$ cat config.mk
export PLATFORM = asap7
export DESIGN_NAME = ahb_sram_ctrl
export DESIGN_NICKNAME = d
export VERILOG_FILES = /design/src/rtl/ahb_sram_ctrl.sv
export SDC_FILE = /design/constraint.sdc
export NUM_CORES = 1
export LEC_CHECK = 0
export ABC_CLOCK_PERIOD_IN_PS = 430
export BUFFER_PORTS_ARGS = -buffer_cell BUFx2_ASAP7_75t_R
export CORE_UTILIZATION = 45
export CORNER = BC
export CTS_BUF_LIST = BUFx8_ASAP7_75t_R
export CTS_CLUSTER_SIZE = 25
export DETAILED_ROUTE_END_ITERATION = 8
export GPL_ROUTABILITY_DRIVEN = 0
export PLACE_DENSITY = 0.71
export SKIP_LAST_GASP = 1
export SLEW_MARGIN = 20
export SYNTH_ARGS = -nofsm -noshare
export SYNTH_HDL_FRONTEND = slang
export SYNTH_SLANG_ARGS = --single-unit
$ cat constraint.sdc
# times in ps, capacitances in fF
create_clock -name sys_root_clk -period 430 [get_ports sys_root_clk]
set_input_delay 43 -clock sys_root_clk [delete_from_list [all_inputs] [get_ports sys_root_clk]]
set_output_delay 43 -clock sys_root_clk [all_outputs]
set_load 2 [all_outputs]
$ cat src/rtl/ahb_sram_ctrl.sv
`default_nettype none
// ============================================================================
// Module      : ahb_sram_ctrl
// Description : AHB-Lite slave in front of a synchronous single-port SRAM.
//               Writes go through a one-entry write buffer. The buffer
//               drains on any cycle without a read issue. Reads are issued in
//               the address phase and return after RD_WAIT extra cycles.
//               Data still in the buffer is forwarded into read data.
//               Illegal transfers get a two-cycle ERROR response.
// Ports       : sys_root_clk/sys_root_rst - clock, sync active-high reset
//               hsel..hwdata              - AHB-Lite slave inputs
//               hreadyout/hresp/hrdata    - AHB-Lite slave outputs
//               sram_*                    - SRAM port (rdata valid 1 cycle
//                                           after a read issue)
// Revision    : 1.0 - initial release
// ============================================================================
module ahb_sram_ctrl #(
    parameter int AW        = 15,
    parameter int MEM_BYTES = 32768,
    parameter int RD_WAIT   = 0
) (
    input  logic          sys_root_clk,
    input  logic          sys_root_rst,
    input  logic          hsel,
    input  logic          hready,
    input  logic [1:0]    htrans,
    input  logic [2:0]    hsize,
    input  logic          hwrite,
    input  logic [AW-1:0] haddr,
    input  logic [31:0]   hwdata,
    output logic          hreadyout,
    output logic [1:0]    hresp,
    output logic [31:0]   hrdata,
    output logic [AW-3:0] sram_addr,
    output logic [31:0]   sram_wdata,
    output logic [3:0]    sram_wen,
    output logic          sram_cs,
    input  logic [31:0]   sram_rdata
);

    localparam logic [2:0]  c_st_idle   = 3'd0;
    localparam logic [2:0]  c_st_write  = 3'd1;
    localparam logic [2:0]  c_st_read   = 3'd2;
    localparam logic [2:0]  c_st_err1   = 3'd3;
    localparam logic [2:0]  c_st_err2   = 3'd4;
    localparam logic [AW:0] c_mem_limit = (AW+1)'(MEM_BYTES);
    localparam logic [1:0]  c_rd_wait   = 2'(RD_WAIT);

    logic [2:0]    r_state;
    logic [2:0]    w_next_state;
    logic          w_hreadyout;
    logic          w_err_resp;
    logic          w_accept;
    logic          w_err;
    logic          w_rd_req;
    logic          w_rd_issue;
    logic          w_wr_accept;
    logic          w_err_accept;
    logic          w_drain;
    logic          w_buf_load;
    logic          w_fwd_hit;
    logic [3:0]    w_mask;
    logic [31:0]   w_merged;
    logic [AW-3:0] w_word;
    logic [AW-3:0] r_wa_addr;
    logic [3:0]    r_wa_mask;
    logic [AW-3:0] r_rd_addr;
    logic [1:0]    r_rd_cnt;
    logic          r_rd_first;
    logic [31:0]   r_rdata_q;
    logic          r_buf_valid;
    logic [AW-3:0] r_buf_addr;
    logic [3:0]    r_buf_mask;
    logic [31:0]   r_buf_data;

    // ------------------------------------------------------------------
    // Address-phase decode
    // ------------------------------------------------------------------
    assign w_word = haddr[AW-1:2];

    always_comb begin
        w_mask = 4'b0000;
        case (hsize)
            3'd0:    w_mask = 4'b0001 << haddr[1:0];
            3'd1:    w_mask = haddr[1] ? 4'b1100 : 4'b0011;
            3'd2:    w_mask = 4'b1111;
            default: w_mask = 4'b0000;
        endcase
    end

    assign w_err = ({1'b0, haddr} >= c_mem_limit)
                 | (hsize > 3'd2)
                 | ((hsize == 3'd1) & haddr[0])
                 | ((hsize == 3'd2) & (haddr[1:0] != 2'b00));

    // Reset gates acceptance so nothing reaches the SRAM in a reset cycle.
    assign w_accept     = hsel & hready & htrans[1] & ~sys_root_rst;
    // Read request without hready: used for the write stall so that
    // hreadyout never depends on hready (no combinational loop).
    assign w_rd_req     = hsel & htrans[1] & ~hwrite & ~w_err;
    assign w_rd_issue   = w_accept & ~hwrite & ~w_err;
    assign w_wr_accept  = w_accept & hwrite & ~w_err;
    assign w_err_accept = w_accept & w_err;

    // Buffer drains whenever the SRAM port is not taken by a read.
    assign w_drain    = r_buf_valid & ~w_rd_issue & ~sys_root_rst;
    assign w_buf_load = (r_state == c_st_write) & w_hreadyout;

    // ------------------------------------------------------------------
    // Data-phase state machine
    // ------------------------------------------------------------------
    always_ff @(posedge sys_root_clk) begin
        if (sys_root_rst) begin
            r_state <= c_st_idle;
        end else begin
            r_state <= w_next_state;
        end
    end

    always_comb begin
        w_next_state = r_state;
        if (w_hreadyout) begin
            if (w_err_accept) begin
                w_next_state = c_st_err1;
            end else if (w_wr_accept) begin
                w_next_state = c_st_write;
            end else if (w_rd_issue) begin
                w_next_state = c_st_read;
            end else begin
                w_next_state = c_st_idle;
            end
        end else if (r_state == c_st_err1) begin
            w_next_state = c_st_err2;
        end
    end

    always_comb begin
        w_hreadyout = 1'b1;
        w_err_resp  = 1'b0;
        case (r_state)
            c_st_err1: begin
                w_hreadyout = 1'b0;
                w_err_resp  = 1'b1;
            end
            c_st_err2:  w_err_resp  = 1'b1;
            c_st_read:  w_hreadyout = (r_rd_cnt == 2'd0);
            // Old entry cannot drain while a read wants the port: stall
            // one cycle; hready then drops, the read waits and we drain.
            c_st_write: w_hreadyout = ~(r_buf_valid & w_rd_req);
            default:    w_hreadyout = 1'b1;
        endcase
    end

    assign hreadyout = w_hreadyout;
    assign hresp     = {1'b0, w_err_resp};

    // ------------------------------------------------------------------
    // Control registers
    // ------------------------------------------------------------------
    always_ff @(posedge sys_root_clk) begin
        if (sys_root_rst) begin
            r_rd_cnt    <= 2'd0;
            r_rd_first  <= 1'b0;
            r_rdata_q   <= 32'd0;
            r_buf_valid <= 1'b0;
        end else begin
            r_rd_first <= w_rd_issue;
            if (w_rd_issue) begin
                r_rd_cnt <= c_rd_wait;
            end else if ((r_state == c_st_read) && (r_rd_cnt != 2'd0)) begin
                r_rd_cnt <= r_rd_cnt - 2'd1;
            end
            if (r_rd_first) begin
                r_rdata_q <= w_merged;
            end
            if (w_buf_load) begin
                r_buf_valid <= 1'b1;
            end else if (w_drain) begin
                r_buf_valid <= 1'b0;
            end
        end
    end

    // Datapath registers qualified by the control state above.
    always_ff @(posedge sys_root_clk) begin
        if (w_wr_accept) begin
            r_wa_addr <= w_word;
            r_wa_mask <= w_mask;
        end
        if (w_rd_issue) begin
            r_rd_addr <= w_word;
        end
        if (w_buf_load) begin
            r_buf_addr <= r_wa_addr;
            r_buf_mask <= r_wa_mask;
            r_buf_data <= hwdata;
        end
    end

    // ------------------------------------------------------------------
    // Read data: buffered bytes override stale SRAM lanes
    // ------------------------------------------------------------------
    assign w_fwd_hit = r_buf_valid & (r_buf_addr == r_rd_addr);

    for (genvar gi = 0; gi < 4; gi++) begin : g_lane
        assign w_merged[8*gi +: 8] = (w_fwd_hit & r_buf_mask[gi]) ?
                                     r_buf_data[8*gi +: 8] : sram_rdata[8*gi +: 8];
    end

    assign hrdata = r_rd_first ? w_merged : r_rdata_q;

    // ------------------------------------------------------------------
    // SRAM port: read issue has priority over buffer drain
    // ------------------------------------------------------------------
    always_comb begin
        sram_cs    = 1'b0;
        sram_wen   = 4'b0000;
        sram_addr  = r_buf_addr;
        sram_wdata = r_buf_data;
        if (w_rd_issue) begin
            sram_cs   = 1'b1;
            sram_addr = w_word;
        end else if (w_drain) begin
            sram_cs  = 1'b1;
            sram_wen = r_buf_mask;
        end
    end

endmodule
`default_nettype wire

After elaboration in Yosys (flattened, before gate mapping) --
Index checks and enable logic that the tools add are counted.
Word-level totals: bits in registers 118, output and inout port bits 85
Operators by class: reductions and logical operators 9, shifts and indexed selects 1, add/subtract/negate cells 1, eq/ne operators 7, order comparisons 1, multiplexer cells 21, bitwise gates (word level) 29
Operator list (number):
- $mux 32 | 1
- $mux 8 | 4
- $and 1x1->1 | 22
- $eq 13x13->1 | 1
- $mux 13 | 1
- $mux 4 | 3
- $pmux 4 s3 | 1
- $eq 3x2->1 const B | 3
- $reduce_bool 2->1 | 4
- $eq 3x1->1 const B | 2
- $mux 2 | 3
- $mux 3 | 2
- $mux 1 | 5
- $not 1->1 | 5
- $reduce_or 2->1 | 2
- $shl 1x2->4 const A | 1
- $eq 3x3->1 const B | 1
- $gt 3x2->1 const B | 1
- $logic_not 3->1 | 1
- $pmux 1 s3 | 1
- $logic_not 2->1 | 1
- $or 1x1->1 | 2
- $sub 2x1->2 const B | 1
- $logic_and 1x1->1 | 1

Logic depth before layout (Yosys ltp) --
Gate-level depths: netlist of the first run.
word-level depth 11, gate-level depth with buffers 8, gate-level depth less buffers 5

Worst setup path after synthesis of the first run --
Ideal clock, no wire load.
path kind reg2out, start register r_buf_addr[12], end output hrdata[10], slack 172.2 ps, cell stages (with the launch flop) 8, required time 387.0 ps, arrival 214.8 ps, cell sequence DFFHQNx1 -> XOR2x1 -> OR4x1 -> OR4x1 -> BUFx6f -> BUFx6f -> OR5x1 -> OA211x2
On the way: cells in the longest elaborated chain, start to end 5
Ends and longest elaborated chain:
- start, declared | line 72 | logic [AW-3:0] r_buf_addr;
- start signal, assigned | line 194 | r_buf_addr <= r_wa_addr;
- $eq 13x13->1 | line 203 | assign w_fwd_hit = r_buf_valid & (r_buf_addr == r_rd_addr);
- $and 1x1->1 | line 203
- $and 1x1->1 | line 206 | assign w_merged[8*gi +: 8] = (w_fwd_hit & r_buf_mask[gi]) ?
- $mux 8 | line 206
- $mux 32
- end, declared | line 33 | output logic [31:0] hrdata,
No other way between the ends.

Worst setup path after layout of the first run --
start register r_buf_addr[1], end output hrdata[28]
The elaborated chain is that of the path after synthesis.

==> results_dict.tcl, run 1 <==
set metrics [dict create \
    status "completed" \
    die_w_um 15.7 \
    initial_utilization 0.458 \
    core_region_area_um2 184 \
    routed-wl-m4_um 192 \
    post-cts-setup-buffers 0 \
    synth-seq-cells 118 \
    synth_flop_cell "DFFHQNx1" \
    place_inst 880 \
    fill_cells 980 \
    grt_pass1_vias 6168 \
    io_buffers 171 \
    synthesis.nets 739 \
    ctsRootBufferMaster "BUFx8" \
    crit_path_end_kind "output port" \
    synth_area_leaders "DFFHQNx1, OA211x2, AND2x2" \
    cp.arrival_ps 329 \
    rows 50 \
    place_hpwl_um 1340 \
    rsz0062_at_grt "no" \
    ys_top_cells_by_count "DFFHQNx1, AND2x2, OA211x2" \
    clk_pin_slew_ps 11 \
    worst_pin_slew_ps 186 \
    clock_latency_ps 47 \
    die-area_um2 246 \
    synthArstFlopShare 0 \
    synth_warnings 1 \
    finalMaxSlewViolations 0 \
    clock.fmax_mhz 2690 \
    crit_path_start_kind "flop" \
    drtIter0Drc 182 \
    hold_buffers 0 \
    drive_above_1_share 0.504 \
    grt_pass1_wl_um 2910 \
    power.density_nw_per_um2 13100 \
    max_slew_margin 0.418 \
    fin_ws_ps 57.8 \
    crit_type "flop to output port" \
    post-route-min-period_ps 372 \
    synth_top_area_share 0.409 \
    crit_required_ps 387 \
    cts_resized 0 \
    hp-class "primary input to flop" \
    vias 6366 \
    numClockSinks 118 \
    post_synth.cell_area_avg_um2 0.129 \
    setup_tns_ps 0 \
    synth.yosys.seq_area_share 0.409 \
    setup_viol 0 \
    wl_um 1840 \
    clock_skew_ps 3.53 \
    max_stage_delay_ps 70 \
    maxCapViolCount 0 \
    cp_max_fo 20 \
    firstDrtPassIters 4 \
    grt_overflow 0 \
    ant_nets 0 \
    via_per_inst 6.98 \
    ios 174 \
    postSynthCellCount 650 \
    min_period_over_period 0.866 \
    netlist_area_um2 84.2 \
    worst_path_most_repeated_cell "OR5x1" \
    die_h_um 15.7 \
    ir_drop_mv 3.39 \
    grt_max_degree 60 \
    p_leak_nw 67.6 \
    cp_top_family "simple AND/OR/NAND/NOR gates" \
    yosysTopAreaCell "DFFHQNx1" \
    cts_tree "done" \
    cts_htree_levels 4 \
    finalHoldViolCount 0 \
    slowest_stage "OR5x1" \
    wl_per_cell_um 2.02 \
    cts_buffers 17 \
    final_cells 912 \
    wl_m3_um 848 \
    insertedDiodeCount 0 \
    drc_errors 0 \
    cp_num_buf_inv 3 \
    place_ws_ps 106 \
    globalRouteTotalUtil 0.0909 \
    synth.most_common_cell "DFFHQNx1" \
    syn2layout_area_growth_pct 19.6 \
    clock_path_buffers 2 \
    synth_cell_types 29 \
    final_nets 888 \
    cp_cell_sequence "INVx1, AO222x2, OR5x1, BUFx3, OR5x1, OA211x2, BUFx2" \
    wl_m2_um 720 \
]
-- where the power goes --
part           total (W)  switching (W)  internal, W
Sequential      0.000616      0.0000655     0.000550
Combinational   0.000316       0.000154     0.000162
Clock           0.000383       0.000164     0.000218
Total            0.00131       0.000384     0.000931
-- cells in the final DEF, fill, tap and decap left out, drive strengths merged, types with 6 or more instances in the layout --
cell and instances:
AOI21 16, NAND2 53, OA21 14, OR3 9, OR2 35, XOR2 9
OR5 33, AO21 55, INV 61, OAI21 27, NOR3 6, OA211 64
BUF 201, AND2 77, NOR2 21, DFFHQN 118
-- worst reg2reg max path: stages (launching register included) --
cell and delay, ps:
DFFHQNx1 41, INVx1 15, AO222x2 32, OR5x1 70, BUFx3 45, OR5x1 36
OA211x2 28
-- through the flow --
step                total power [W]  hold slack, ps  cell area [µm²]  utilization
global route                0.00136            6.68              101        0.548
global placement           0.000943            36.8             96.4        0.525
finish                      0.00131            8.66              101        0.548
detailed placement         0.000947            37.2             96.4        0.525
CTS                         0.00132            7.63              101        0.548
floorplan                  0.000852            35.6             84.2            -
-- kinds of logic (layout without fill, tap and decap cells) --
kind of cell    Yosys count  after routing  synth area share
compound gates          181            181             0.231
xor+xnor                  9              9            0.0175
buf+inv                 100            262            0.0738
other cells               1              1          0.000520
flops                   118            118             0.409
simple gates            241            241             0.268
-- cell type report --
type,instances,area (µm²),area share
clock buffer,20,3.50,0.0348
clock inverter,12,0.744,0.00739
inverter,49,2.14,0.0213
multi-input combinational,431,43.5,0.432
sequential,118,34.4,0.342
tap,100,2.92,0.0290
tie,1,0.0437,0.000435
timing repair buffer,181,13.4,0.133
-- flip-flops by register name (all words and copies together), names as in the netlist --
signal and flops:
r_rd_cnt 2, r_buf_addr 13, r_wa_addr 13, r_state 3, r_rd_addr 13, r_rdata_q 32
r_rd_first 1, r_wa_mask 4, sram_wdata 32, r_buf_valid 1, r_buf_mask 4
-- layer usage --
layer,track usage,up-vias,part of all wire
M1,-,2536,-
M2,0.206,3350,0.39
M7,0,-,0
M6,0,0,0
M5,0.0293,0,0.042
M3,0.174,382,0.46
M4,0.0353,98,0.10
-- worst paths after layout --
| kind | from | endpoint | slack [ps] | cells past startpoint |
|---|---|---|---|---|
| hold reg to reg | r_rd_addr[3] | r_rd_addr[3] | 37 | 1 |
| hold / removal | sys_root_rst | r_buf_valid | 9 | 2 |
| setup reg to reg | r_buf_addr[1] | r_rdata_q[26] | 161 | 6 |
| setup / recovery | r_buf_addr[1] | hrdata[28] | 58 | 7 |
No activity file was read; power rests on OpenSTA's default activity.
==> inputs of run 2 (changes only) <==
--- a/config.mk
+++ b/config.mk
@@ -5,7 +5,7 @@
 export SDC_FILE = /design/constraint.sdc
 export NUM_CORES = 1
 export LEC_CHECK = 0
-export ABC_CLOCK_PERIOD_IN_PS = 430
+export ABC_CLOCK_PERIOD_IN_PS = 392
 export BUFFER_PORTS_ARGS = -buffer_cell BUFx2_ASAP7_75t_R
 export CORE_UTILIZATION = 45
 export CORNER = BC
==> constraint.sdc (replaced) <==
# times in ps, capacitances in fF
create_clock -name sys_root_clk -period 392 [get_ports sys_root_clk]
set_input_delay 39.2 -clock sys_root_clk [delete_from_list [all_inputs] [get_ports sys_root_clk]]
set_output_delay 39.2 -clock sys_root_clk [all_outputs]
set_load 2 [all_outputs]
==> run 2 against run 1 <==
Effect of this change: critical path depth did not move; clock-buffer cell count is 3 lower; combinational power rose by 10%; register-to-register slack got worse by 41 ps; setup slack worse by 33 ps; clock power is 16% higher; clock skew barely moved; power is 12% higher; critical path type unchanged; largest cell class unchanged; largest power group unchanged; highest routed layer unchanged.
==> results_dict.tcl, run 2 (synthesis gave the netlist of run 1 again) <==
set metrics [dict create \
    wl_um 1830 \
    setup_viol 0 \
    die_w_um 15.7 \
    swShare 0.317 \
    cp_num_buf_inv 2 \
    post-route-min-period_ps 367 \
    crit_path_start_kind "flop" \
    status "completed" \
    finalMaxSlewViolations 0 \
    final_cells 914 \
    clock_latency_ps 48 \
    maxCapViolCount 0 \
    clock_skew_ps 3.54 \
    finalHoldViolCount 0 \
    layout_common_cells "BUFx2, DFFHQNx1, AND2x2, OA211x2, AO21x1" \
    min_period_over_period 0.935 \
    comb_power_share 0.237 \
    post-cts-setup-buffers 0 \
    place_inst 882 \
    core_region_area_um2 184 \
    numClockSinks 118 \
    max_stage_delay_ps 50 \
    crit_path_end_kind "output port" \
    rsz0062_at_grt "no" \
    sequentialPowerShare 0.460 \
    wl_per_cell_um 2.01 \
    clk_pin_slew_ps 13 \
    cts_buffers 17 \
    ant_nets 0 \
    cp_cell_sequence "XOR2x1, OR4x1, OR4x1, BUFx3, NOR3x1, OA211x2, BUFx2" \
    p_leak_nw 68.5 \
    worst_pin_slew_ps 189 \
    layout_commonest_cell "BUFx2" \
    grt_overflow 0 \
    cts_htree_levels 4 \
    die-area_um2 246 \
    placed_cell_area_um2 96.8 \
    rows 50 \
    slowest_stage "OR4x1" \
    drive_above_1_share 0.509 \
    grt_pass1_vias 6276 \
    initial_utilization 0.458 \
    p_switching_w 0.000465 \
    globalRouteTotalUtil 0.0911 \
    crit_required_ps 353 \
    io_buffers 171 \
    hp-class "primary input to flop" \
    grt_max_degree 54 \
    cts_resized 0 \
    ios 174 \
    syn2layout_area_growth_pct 21.0 \
    hold_buffers 0 \
    drc_errors 0 \
    die_h_um 15.7 \
    cp_top_family "simple AND/OR/NAND/NOR gates" \
    place_hpwl_um 1360 \
    via_per_inst 7.12 \
    ir_drop_mv 3.47 \
    grt_pass1_wl_um 2940 \
    insertedDiodeCount 0 \
    ctsRootBufferMaster "BUFx8" \
    cts_tree "done" \
    vias 6504 \
    firstDrtPassIters 4 \
    worst_path_most_repeated_cell "OR4x1" \
    crit_type "flop to output port" \
    final_nets 890 \
    fill_cells 969 \
    clock_path_buffers 2 \
    p_clk_frac 0.303 \
    power.density_nw_per_um2 14400 \
    clock.fmax_mhz 2730 \
    fin_area_um2 102 \
    max_slew_margin 0.409 \
    drtIter0Drc 158 \
    setup_tns_ps 0 \
    cp_max_fo 18 \
    p_int_w 0.00100 \
    cp.arrival_ps 328 \
]
==> run 2: area by class of cell <==
| cell class | count | area [µm²] | area share |
|---|---|---|---|
| clock buffers | 17 | 2.97 | 0.0292 |
| multi-input cells | 431 | 43.5 | 0.427 |
| clock inverters | 15 | 2.10 | 0.0206 |
| flip-flops and latches | 118 | 34.4 | 0.338 |
| inverters | 49 | 2.14 | 0.0210 |
| tie cells | 1 | 0.0437 | 0.000429 |
| repair buffers | 183 | 13.7 | 0.135 |
| well taps | 100 | 2.92 | 0.0286 |
==> run 2: path summary, 6_finish.rpt <==
| path | endpoint | slack [ps] | depth (start not counted) | startpoint |
|---|---|---|---|---|
| min | r_buf_valid | 5 | 2 | sys_root_rst |
| max reg2reg | r_rdata_q[6] | 119 | 6 | r_buf_addr[11] |
| max | hrdata[5] | 25 | 7 | r_buf_addr[11] |
| min reg2reg | r_rd_addr[3] | 37 | 1 | r_rd_addr[3] |
==> run 2: layer usage <==
layer / GRT usage / wire (µm)
M6: 0 / 0
M7: 0 / 0
M2: 0.203 / 713
M3: 0.177 / 844
M5: 0.0305 / 85
M4: 0.0356 / 189
==> run 2: metrics by stage <==
stage | utilization | setup slack, ps | hold WS, ps | power [W]
floorplan | - | 138 | 33.9 | 0.000934
global placement | 0.527 | 80.4 | 36.8 | 0.00104
detailed placement | 0.527 | 78.3 | 37.3 | 0.00104
CTS | 0.554 | 25.0 | 3.22 | 0.00148
global route | 0.554 | 13.1 | 2.67 | 0.00151
finish | 0.554 | 25.3 | 4.72 | 0.00147
==> run 2: power by group through the flow <==
| stage | Combinational [W] | Clock (W) | Sequential [W] |
|---|---|---|---|
| 5_1_grt | 0.000366 | 0.000465 | 0.000681 |
| 4_1_cts | 0.000351 | 0.000450 | 0.000676 |
| 3_5_place_dp | 0.000349 | 0 | 0.000690 |
| 6_report | 0.000348 | 0.000445 | 0.000675 |
| 3_3_place_gp | 0.000347 | 0 | 0.000688 |
| 2_1_floorplan | 0.000265 | 0 | 0.000670 |
==> run 2: worst register-to-register path, stage delays in order, from the launching register on <==
cell	delay, ps
DFFHQNx1	49
XOR2x1	23
OR4x1	28
OR4x1	50
BUFx3	37
NOR3x1	43
OA211x2	35
